File: config.mk
export PLATFORM = ihp-sg13g2
export DESIGN_NAME = lsu_ctrl
export DESIGN_NICKNAME = d
export VERILOG_FILES = /design/src/rtl/lsu_ctrl.sv
export SDC_FILE = /design/constraint.sdc
export NUM_CORES = 1
export LEC_CHECK = 0
export BUFFER_PORTS_ARGS = -buffer_cell sg13g2_buf_2
export CORE_AREA = 18 18 199 202
export DETAILED_ROUTE_END_ITERATION = 7
export DIE_AREA = 0 0 217 220
export PLACE_DENSITY_LB_ADDON = 0.3
export SYNTH_ARGS = -nofsm -noshare
export SYNTH_HDL_FRONTEND = slang
export SYNTH_SLANG_ARGS = --single-unit
File: constraint.sdc
create_clock -name i_clk -period 2.5 [get_ports i_clk]
set_input_delay 0.5 -clock i_clk [delete_from_list [all_inputs] [get_ports i_clk]]
set_output_delay 0.5 -clock i_clk [all_outputs]
set_load 0.1 [all_outputs]
File: src/rtl/lsu_ctrl.sv
// ============================================================================
//  Module   : lsu_ctrl
//  Purpose  : RV32I load/store controller for a word-wide data memory without
//             byte enables (sub-word stores use read-modify-write).
//             Optional macro LSU_MISALIGN_TRAP_EN enables the misalignment
//             FAULT path; otherwise misaligned addresses are force-aligned.
//  Revision : 1.0 - initial release
// ============================================================================
`default_nettype none

module lsu_ctrl #(
    parameter int WORD_ADDR_W = 8
) (
    input  logic        i_clk,
    input  logic        i_rst,
    input  logic        i_valid,
    output logic        o_ready,
    input  logic        i_load,
    input  logic        i_store,
    input  logic [2:0]  i_funct3,
    input  logic [31:0] i_addr,
    input  logic [31:0] i_wdata,
    output logic        o_mem_we,
    output logic [31:0] o_mem_addr,
    output logic [31:0] o_mem_wdata,
    input  logic [31:0] i_mem_rdata,
    output logic        o_rd_valid,
    output logic [31:0] o_rd_data,
    output logic        o_done,
    output logic        o_misaligned
);

    // Keeps the word-index bits only; the 33-bit intermediate lets
    // WORD_ADDR_W reach 30 without the shift overflowing.
    localparam logic [32:0] c_ADDR_LIM  = 33'd1 << (WORD_ADDR_W + 2);
    localparam logic [31:0] c_ADDR_MASK = (c_ADDR_LIM[31:0] - 32'd1) & 32'hFFFF_FFFC;

    localparam logic [1:0] c_SZ_B = 2'd0;
    localparam logic [1:0] c_SZ_H = 2'd1;
    localparam logic [1:0] c_SZ_W = 2'd2;

    typedef enum logic [2:0] {
        S_IDLE   = 3'd0,
        S_LOAD   = 3'd1,
        S_RMW_RD = 3'd2,
        S_WRITE  = 3'd3
`ifdef LSU_MISALIGN_TRAP_EN
        ,
        S_FAULT  = 3'd4
`endif
    } state_t;

    state_t      r_state;
    state_t      w_next;

    logic        w_accept;
    logic        w_fault;
    logic [1:0]  w_size;
    logic [1:0]  w_lane;

    logic [1:0]  r_lane;
    logic [1:0]  r_size;
    logic        r_unsigned;
    logic [15:0] r_wdata;
    logic [31:0] r_mem_addr;
    logic [31:0] r_mem_wdata;
    logic [31:0] r_rd_data;
    logic        r_rd_valid;
    logic        r_done;

    logic [4:0]  w_shift;
    logic [31:0] w_lane_word;
    logic [31:0] w_load_data;
    logic [31:0] w_mask;
    logic [31:0] w_ins;
    logic [31:0] w_merged;

    // ------------------------------------------------------------------
    // Request decode (funct3 values 011/110/111 collapse onto word size)
    // ------------------------------------------------------------------
    assign w_accept = i_valid & (r_state == S_IDLE) & (i_load | i_store);
    assign w_size   = i_funct3[1] ? c_SZ_W : (i_funct3[0] ? c_SZ_H : c_SZ_B);
    assign w_lane   = (w_size == c_SZ_W) ? 2'b00 :
                      (w_size == c_SZ_H) ? {i_addr[1], 1'b0} : i_addr[1:0];

`ifdef LSU_MISALIGN_TRAP_EN
    logic w_misal;
    logic r_misal;
    assign w_misal      = ((w_size == c_SZ_H) & i_addr[0]) |
                          ((w_size == c_SZ_W) & (|i_addr[1:0]));
    assign w_fault      = w_misal;
    assign o_misaligned = r_misal;
`else
    assign w_fault      = 1'b0;
    assign o_misaligned = 1'b0;
`endif

    // ------------------------------------------------------------------
    // FSM
    // ------------------------------------------------------------------
    always_ff @(posedge i_clk) begin
        if (i_rst) begin
            r_state <= S_IDLE;
        end else begin
            r_state <= w_next;
        end
    end

    always_comb begin
        w_next   = r_state;
        o_ready  = 1'b0;
        o_mem_we = 1'b0;
        case (r_state)
            S_IDLE: begin
                o_ready = 1'b1;
                if (w_accept) begin
`ifdef LSU_MISALIGN_TRAP_EN
                    if (w_fault)
                        w_next = S_FAULT;
                    else
`endif
                    if (i_load)
                        w_next = S_LOAD;
                    else if (w_size == c_SZ_W)
                        w_next = S_WRITE;
                    else
                        w_next = S_RMW_RD;
                end
            end
            S_LOAD:   w_next = S_IDLE;
            S_RMW_RD: w_next = S_WRITE;
            S_WRITE: begin
                o_mem_we = 1'b1;
                w_next   = S_IDLE;
            end
`ifdef LSU_MISALIGN_TRAP_EN
            S_FAULT:  w_next = S_IDLE;
`endif
            default:  w_next = S_IDLE;
        endcase
    end

    // ------------------------------------------------------------------
    // Lane extraction and merge; a half lane always has lane[0] = 0, so
    // one byte-granular shift serves both widths.
    // ------------------------------------------------------------------
    assign w_shift     = {r_lane, 3'b000};
    assign w_lane_word = i_mem_rdata >> w_shift;

    always_comb begin
        w_load_data = i_mem_rdata;
        case (r_size)
            c_SZ_B:  w_load_data = {{24{~r_unsigned & w_lane_word[7]}},  w_lane_word[7:0]};
            c_SZ_H:  w_load_data = {{16{~r_unsigned & w_lane_word[15]}}, w_lane_word[15:0]};
            default: w_load_data = i_mem_rdata;
        endcase
    end

    assign w_mask   = ((r_size == c_SZ_H) ? 32'h0000_FFFF : 32'h0000_00FF) << w_shift;
    assign w_ins    = {16'h0000, r_wdata} << w_shift;
    assign w_merged = (i_mem_rdata & ~w_mask) | (w_ins & w_mask);

    // ------------------------------------------------------------------
    // Datapath registers and completion pulses
    // ------------------------------------------------------------------
    always_ff @(posedge i_clk) begin
        if (i_rst) begin
            r_lane      <= 2'b00;
            r_size      <= c_SZ_B;
            r_unsigned  <= 1'b0;
            r_wdata     <= 16'h0000;
            r_mem_addr  <= 32'h0000_0000;
            r_mem_wdata <= 32'h0000_0000;
            r_rd_data   <= 32'h0000_0000;
            r_rd_valid  <= 1'b0;
            r_done      <= 1'b0;
        end else begin
            r_rd_valid <= (r_state == S_LOAD);
            r_done     <= (r_state == S_WRITE);
            if (w_accept) begin
                r_lane     <= w_lane;
                r_size     <= w_size;
                r_unsigned <= i_funct3[2];
                r_wdata    <= i_wdata[15:0];
                // A faulting request leaves the memory-side registers untouched
                if (!w_fault) begin
                    r_mem_addr <= i_addr & c_ADDR_MASK;
                    if (!i_load && (w_size == c_SZ_W))
                        r_mem_wdata <= i_wdata;
                end
            end
            if (r_state == S_LOAD)
                r_rd_data <= w_load_data;
            if (r_state == S_RMW_RD)
                r_mem_wdata <= w_merged;
        end
    end

`ifdef LSU_MISALIGN_TRAP_EN
    always_ff @(posedge i_clk) begin
        if (i_rst) begin
            r_misal <= 1'b0;
        end else begin
            r_misal <= (r_state == S_FAULT);
        end
    end
`endif

    assign o_mem_addr  = r_mem_addr;
    assign o_mem_wdata = r_mem_wdata;
    assign o_rd_data   = r_rd_data;
    assign o_rd_valid  = r_rd_valid;
    assign o_done      = r_done;

endmodule

`default_nettype wire

==> impl_metrics.yaml, run 1 <==
timing:
  slew_viol_final: 0
  fin_crit_sh_pct: 62.87
  tns_ns: 0
  setup_viol: 0
  drv_fanout: 1
  fin_crit_ns: 1.572
  rsz0062_at_grt: "false"
  fmax_mhz: 636.3
  fin_hold_ws_ns: 0.2912
  worst_slew_margin_rel_pct: 75.08
  hold_violations: 0
  tightest_slew_ns: 0.6248
  fin_skew_ns: 0.02687
synthesis:
  yosysSeqAreaShare_pct: 41.98
  synth_common_cells: "118 x nand2_1, 97 x dfrbpq_1, 94 x a21oi_1, 89 x o21ai_1, 55 x and2_1"
  yosys_warnings: 1
  synth.top_cell.area_share_pct: 41.98
  yosysMostFrequentCell: "nand2_1"
  synth_cell_types: 31
  syn_area_per_cell_sq_um: 14.61
  netlist_top_cells_area: "dfrbpq_1 42%, nand2_1 7.6%, a21oi_1 7.5%"
  syn-cell-area_sq_um: 11320
  synthFlopType: "dfrbpq_1"
  synth-seq-cells: 97
  synth_cells: 775
  synth_top_area_cell: "dfrbpq_1"
drt:
  firstDrtPassIters: 4
  ant_nets: 0
  routed_wl_um: 29680
  metal2_length_um: 14810
  dr_wl_metal4_um: 681
  vias: 5833
  wl_per_cell_um: 27.77
  wl_metal3_um: 14190
  vias_per_cell: 5.457
  drtIter0Drc: 351
  remaining_drc_errors: 0
die:
  ios: 205
  die_area_sq_um: 47740
  num_rows: 48
  core_area_sq_um: 32750
  die_x_um: 217
  die_y_um: 220
  n_tap_cell: 0
  initial_core_util_pct: 34.57
clock_network:
  cts-root-buf: "buf_8"
  cts_buffers: 17
  postCtsSetupBuffers: 0
  cts_tree: "built"
  ctsHoldBuffers: 0
  ctsLongestPathBuffers: 2
  htreeDepth: 4
  clkSinkCount: 97
  clkLatencyLatePin_ns: 0.32
  cts.clk_slew.worst_paths_ns: 0.03
  post_cts_resized: 0
worst_hold_path:
  min_from: "o_rd_data[1]$_SDFFE_PP0P_"
  hold_class: "reg2reg"
  holdPathStages: 2
  whs_endpoint: "o_rd_data[1]$_SDFFE_PP0P_"
critical_path:
  cp-end-kind: "register"
  critPathLaunchType: "register"
  path_class: "reg2reg"
  timing.rr.start: "r_lane[1]$_SDFFE_PP0P_"
  path_max_fanout: 8
  r2r_cells: 7
  r2r_end: "o_rd_data[18]$_SDFFE_PP0P_"
  cp.arrival_ns: 1.75
  r2r_setup_slack_ns: 0.93
  required_ns: 2.68
global_routing:
  first_global_vias: 6072
  gr-total-overflow: 0
  grt_usage_pct: 8.304
  antenna_found_initial: 0
  grt_max_degree: 17
  grt_pass1_wl_um: 44160
final_layout:
  final_core_util_pct: 42.83
  drive_above_1_share_pct: 17.21
  synthToLayoutAreaGrowth_pct: 23.90
  insertedDiodeCount: 0
  nets: 1160
  finalNonFillerCells: 1069
placement:
  detailed_place_hpwl_um: 24440
  io_buffers: 157
  placed_cells: 1037
  place_congestion: 0.5550
pwr:
  ir_drop_uv: 4458
  leakagePower_nw: 1221
  p_total_w: 0.004703
  powerDensity_nw_per_um2: 335.4
status:
  violations: "max-fanout violations"
  outcome: "finished, violations left"
run:
  maxCapViolations: 0
==> final cells by class <==
cell class,count,area [sq um]
clock buffers,17,749.3
clock inverters,15,81.65
fillers,2126,18720
inverters,30,165.1
multi-input cells,552,5374
flip-flops and latches,97,4752
tie cells,122,885.4
repair buffers,236,2018
==> how the worst max path moves through the flow <==
stage                                        from                      endpoint  slack (ns)  cells past startpoint
final                      r_lane[1]$_SDFFE_PP0P_    o_rd_data[18]$_SDFFE_PP0P_        0.93                      7
after global routing       r_lane[1]$_SDFFE_PP0P_    o_rd_data[18]$_SDFFE_PP0P_        0.85                      7
after CTS                 r_state[0]$_SDFFE_PP0P_                      o_mem_we        0.94                      2
after detailed placement                   i_load  o_mem_wdata[23]$_SDFFE_PP0P_        0.72                      9
after global placement                     i_load  o_mem_wdata[23]$_SDFFE_PP0P_        0.75                      9
after floorplan           r_state[0]$_SDFFE_PP0P_    o_mem_addr[2]$_SDFFE_PP0P_        0.91                      7
==> power breakdown <==
| part | internal (W) | switching, W | total (W) |
|---|---|---|---|
| sequential | 0.00225 | 0.0000453 | 0.00230 |
| clock | 0.000979 | 0.000515 | 0.00150 |
| combinational | 0.000223 | 0.000685 | 0.000909 |
| total | 0.00346 | 0.00125 | 0.00470 |
==> routing by layer <==
| layer | up-vias | track usage, % | part of all wire (%) |
|---|---|---|---|
| Metal4 | 0 | 0 | 2.3 |
| Metal3 | 85 | 13.80 | 48 |
| Metal1 | 3128 | - | - |
| Metal5 | - | 0 | 0 |
| Metal2 | 2620 | 20.15 | 50 |
==> cell usage in the layout (no fill, tap or decap), types with 7 or more instances in the layout <==
master	synthesis	layout
nand2b_1	48	48
nor2b_1	15	15
nand3_1	27	27
tielo	1	25
buf_16	0	16
buf_1	50	76
nand4_1	7	7
buf_2	21	159
a21oi_1	94	94
nand3b_1	12	12
dfrbpq_1	97	97
mux2_1	39	39
inv_1	29	44
a221oi_1	17	17
nand2_1	118	118
or4_1	8	8
and2_1	55	55
o21ai_1	89	89
tiehi	1	97
==> through the flow <==
step	setup slack, ns	area (sq um)
finish	0.9283	14030
global placement	0.7549	13190
floorplan	0.9088	12190
CTS	0.9373	14030
global route	0.8548	14030
detailed placement	0.7186	13190
==> cells by family after synthesis <==
group	Yosys count	share of synthesized area, %
other cells	2	0.1282
simple gates	308	23.80
buf+inv	124	10.42
flops	97	41.98
mux	39	6.251
compound gates	205	17.42
==> sequential cells by signal (all words and copies together), names as in the netlist <==
| register | cells |
|---|---|
| o_rd_valid | 1 |
| r_lane | 2 |
| r_size | 2 |
| o_mem_addr | 8 |
| o_rd_data | 32 |
| o_done | 1 |
| r_unsigned | 1 |
| r_wdata | 16 |
| r_state | 2 |
| o_mem_wdata | 32 |
==> worst max-delay path, stage by stage (launching register included) <==
cell	delay, ns
dfrbpq_1	0.26
buf_1	0.18
buf_1	0.17
nand2b_1	0.12
a21oi_1	0.09
nor3_2	0.28
buf_1	0.26
o21ai_1	0.10
Note: power is estimated with default switching activity, not from simulation.
==> inputs of run 2 (changes only) <==
clock period = 1.55 ns   (was 2.5 ns; I/O delays follow)
==> impl_metrics.yaml, run 2 (synthesized netlist as in run 1, its figures left out) <==
clock_network:
  cts_buffers: 17
  postCtsSetupBuffers: 0
  cts_tree: "built"
  cts-root-buf: "buf_8"
  htreeDepth: 4
  ctsHoldBuffers: 0
  clkSinkCount: 97
  ctsLongestPathBuffers: 2
  cts.clk_slew.worst_paths_ns: 0.03
  clkLatencyLatePin_ns: 0.31
  post_cts_resized: 0
pwr:
  seq_power_share_pct: 48.9
  p_clk_share_pct: 31.4
  switching_power_w: 0.001992
  ir_drop_uv: 11210
  swShare_pct: 26.25
  power_frac_comb_pct: 19.7
  intPower_w: 0.005595
  leakagePower_nw: 1218
  powerDensity_nw_per_um2: 532.5
timing:
  fin_crit_ns: 1.346
  setup_viol: 0
  hold_violations: 0
  slew_viol_final: 0
  fmax_mhz: 743.1
  tightest_slew_ns: 0.3072
  tns_ns: 0
  fin_ws_ns: 0.2042
  rsz0062_at_grt: "false"
  fin_skew_ns: 0.01331
  worst_slew_margin_rel_pct: 87.75
  drv_fanout: 1
  fin_crit_sh_pct: 86.82
die:
  initial_core_util_pct: 34.57
  n_tap_cell: 0
  ios: 205
  die_x_um: 217
  core_area_sq_um: 32750
  num_rows: 48
  die_y_um: 220
  die_area_sq_um: 47740
drt:
  vias: 5917
  firstDrtPassIters: 4
  routed_wl_um: 30360
  remaining_drc_errors: 0
  wl_per_cell_um: 27.95
  drtIter0Drc: 241
  ant_nets: 0
  vias_per_cell: 5.448
global_routing:
  grt_max_degree: 17
  grt_usage_pct: 8.420
  grt_pass1_wl_um: 44770
  gr-total-overflow: 0
  antenna_found_initial: 0
  first_global_vias: 6131
final_layout:
  nets: 1177
  insertedDiodeCount: 0
  layout_common_cells: "172 x buf_2, 118 x nand2_1, 97 x dfrbpq_1, 97 x tiehi, 94 x a21oi_1"
  final_core_util_pct: 43.51
  stdcell_area_sq_um: 14250
  synthToLayoutAreaGrowth_pct: 25.87
  drive_above_1_share_pct: 18.69
  final_common_cell: "buf_2"
critical_path:
  path_max_fanout: 8
  cp-end-kind: "register"
  cp.arrival_ns: 1.51
  path_class: "reg2reg"
  required_ns: 1.71
  critPathLaunchType: "register"
worst_hold_path:
  hold_class: "in2reg"
placement:
  io_buffers: 157
  place_congestion: 0.5555
  placed_cell_area_sq_um: 13420
  detailed_place_hpwl_um: 24950
  post-place-ws_ns: 0.1657
status:
  violations: "max-fanout violations"
  outcome: "finished, violations left"
run:
  maxCapViolations: 0
run 2: worst max-delay path, stage by stage, from the launching register on:
cell	delay [ns]
dfrbpq_1	0.26
buf_2	0.16
buf_1	0.17
buf_1	0.19
buf_1	0.18
and2_1	0.12
o21ai_1	0.07
o21ai_1	0.06
run 2: layout make-up:
class                           instances  area (sq um)
Clock inverter                         15         81.65
Tie cell                              122         885.4
Timing Repair Buffer                  253          2237
Multi-Input combinational cell        552          5378
Clock buffer                           17         749.3
Fill cell                            2098         18500
Sequential cell                        97          4752
Inverter                               30         165.1
run 2: metal layers:
layer | global-route usage (%) | share of wire [%] | routed length (um) | vias to the layer above
Metal1 | - | - | - | 3159
Metal2 | 20.12 | 51 | 15500 | 2652
Metal3 | 14.20 | 47 | 14200 | 104
Metal4 | 0.03734 | 2.1 | 632 | 2
Metal5 | 0 | 0.069 | 21 | -
run 2: power by group through the flow:
stage          registers (W)  logic, W  clock network (W)
2_1_floorplan        0.00426  0.000623                  0
3_3_place_gp         0.00374   0.00148                  0
3_5_place_dp         0.00374   0.00149                  0
4_1_cts              0.00371   0.00149            0.00246
5_1_grt              0.00372   0.00159            0.00256
6_report             0.00371   0.00149            0.00238
run 2: worst paths after layout:
kind,from,end,slack (ns),cells after the start
max,r_size[1]$_SDFFE_PP0P_,o_rd_data[26]$_SDFFE_PP0P_,0.20,7
min,i_addr[5],o_mem_addr[5]$_SDFFE_PP0P_,0.18,3
max reg2reg,r_size[1]$_SDFFE_PP0P_,o_rd_data[26]$_SDFFE_PP0P_,0.20,7
min reg2reg,o_rd_data[0]$_SDFFE_PP0P_,o_rd_data[0]$_SDFFE_PP0P_,0.29,2
run 2: stage by stage:
step | power (W) | std cells | hold WS [ns]
finish | 0.007588 | 1086 | 0.1751
global route | 0.007877 | 1086 | 0.1334
CTS | 0.007662 | 1086 | 0.1513
detailed placement | 0.005235 | 1054 | 0.2796
global placement | 0.005222 | 1054 | 0.2797
floorplan | 0.004881 | 895 | 0.2860
==> inputs of run 3 (changes only) <==
PLACE_DENSITY = 0.57   (was not set)
PLACE_DENSITY_LB_ADDON = not set   (was 0.3)
clock period = 1.4 ns   (was 1.55 ns; I/O delays follow)
==> impl_metrics.yaml, run 3 (synthesized netlist as in run 1, its figures left out) <==
critical_path:
  required_ns: 1.12
  path_max_fanout: 8
  r2r_setup_slack_ns: 0.15
  path_class: "reg2out"
  worst_path_max_delay_cell: "dfrbpq_1"
  cp-startpoint: "r_state[0]$_SDFFE_PP0P_"
  critPathLaunchType: "register"
  cp-end-kind: "primary output"
  cpPeakStageDelay_ns: 0.29
  timing.rr.start: "r_lane[0]$_SDFFE_PP0P_"
  cp.arrival_ns: 1.03
  crit_path_cell_trace: "and2_1, buf_2"
pwr:
  ir_drop_uv: 10220
  powerDensity_nw_per_um2: 584.1
  leakagePower_nw: 1200
timing:
  fin_skew_ns: 0.01018
  setup_viol: 0
  fin_crit_ns: 1.309
  fmax_mhz: 763.9
  fin_ws_ns: 0.09087
  tns_ns: 0
  tightest_slew_ns: 0.3902
  slew_viol_final: 0
  rsz0062_at_grt: "false"
  hold_violations: 0
  fin_crit_sh_pct: 93.51
  drv_fanout: 1
  worst_slew_margin_rel_pct: 84.44
status:
  outcome: "finished, violations left"
  violations: "max-fanout violations"
clock_network:
  clkSinkCount: 97
  htreeDepth: 4
  cts-root-buf: "buf_8"
  cts_buffers: 17
  post_cts_resized: 0
  clkLatencyLatePin_ns: 0.31
  cts_tree: "built"
  cts.clk_slew.worst_paths_ns: 0.03
  postCtsSetupBuffers: 0
  ctsHoldBuffers: 0
  ctsLongestPathBuffers: 2
final_layout:
  finalNonFillerCells: 1096
  final_core_util_pct: 43.99
  filler_cell_count: 2132
  layout_common_cells: "170 x buf_2, 118 x nand2_1, 97 x dfrbpq_1, 97 x tiehi, 94 x a21oi_1"
  insertedDiodeCount: 0
  synthToLayoutAreaGrowth_pct: 27.26
  ff_latch_area_sq_um: 4752
  drive_above_1_share_pct: 18.89
  multi_input_area_sq_um: 5378
  nets: 1187
  final_common_cell: "buf_2"
placement:
  detailed_place_hpwl_um: 24880
  post-place-ws_ns: 0.1237
  placed_cells: 1064
  io_buffers: 157
  place_congestion: 0.5443
drt:
  vias: 5878
  wl_per_cell_um: 27.29
  remaining_drc_errors: 0
  drtIter0Drc: 241
  ant_nets: 0
  routed_wl_um: 29910
  vias_per_cell: 5.363
  firstDrtPassIters: 4
die:
  core_area_sq_um: 32750
  die_area_sq_um: 47740
  ios: 205
  die_x_um: 217
  n_tap_cell: 0
  num_rows: 48
  die_y_um: 220
  initial_core_util_pct: 34.57
global_routing:
  antenna_found_initial: 0
  first_global_vias: 6192
  gr-total-overflow: 0
  grt_max_degree: 17
  grt_pass1_wl_um: 44260
  grt_usage_pct: 8.351
worst_hold_path:
  min_from: "i_addr[8]"
  hold_class: "in2reg"
run:
  maxCapViolations: 0
==> run 3: changes by cell type in the layout (fill, tap and decap cells not counted), sizes merged <==
cell,previous run,this run
buf,270,280
==> run 3: routing by layer <==
metal	share of wire, %	vias up	routed length, um	GRT usage, %
Metal1	-	3183	-	-
Metal4	2.2	0	648	0.1774
Metal5	0	-	0	0
Metal2	50	2607	14860	19.44
Metal3	48	88	14400	14.37
==> run 3: area by class of cell <==
cell class / count / area share, %
Clock buffer: 17 / 5.202
Inverter: 30 / 1.146
Tie cell: 122 / 6.146
Sequential cell: 97 / 32.98
Timing Repair Buffer: 263 / 16.62
Multi-Input combinational cell: 552 / 37.33
Clock inverter: 15 / 0.5668
==> run 3: critical path: cells and delay by family, from the launching register on <==
| kind | cells | cell delay [ns] |
|---|---|---|
| AND/OR/NAND/NOR | 1 | 0.19 |
| flip-flops | 1 | 0.29 |
| buffers and inverters | 1 | 0.24 |
==> run 3: metrics by stage <==
| step | hold slack [ns] | power (W) | cell area (sq um) |
|---|---|---|---|
| 2_1_floorplan | 0.2860 | 0.005404 | 12190 |
| 3_3_place_gp | 0.2794 | 0.005806 | 13570 |
| 3_5_place_dp | 0.2818 | 0.005813 | 13570 |
| 4_1_cts | 0.1186 | 0.008485 | 14400 |
| 5_1_grt | 0.1202 | 0.008723 | 14410 |
| 6_report | 0.1422 | 0.008415 | 14410 |
==> run 3: worst paths after layout <==
check	to	cells past startpoint
max	o_mem_we	2
min reg2reg	o_rd_data[2]$_SDFFE_PP0P_	2
max reg2reg	o_mem_wdata[9]$_SDFFE_PP0P_	6
min	o_mem_addr[8]$_SDFFE_PP0P_	3
==> run 3: report_power, final <==
| group | internal [W] | total, W | switching [W] |
|---|---|---|---|
| sequential | 0.00403 | 0.00410 | 0.0000784 |
| clock | 0.00174 | 0.00264 | 0.000893 |
| combinational | 0.000440 | 0.00167 | 0.00123 |
| total | 0.00621 | 0.00841 | 0.00220 |
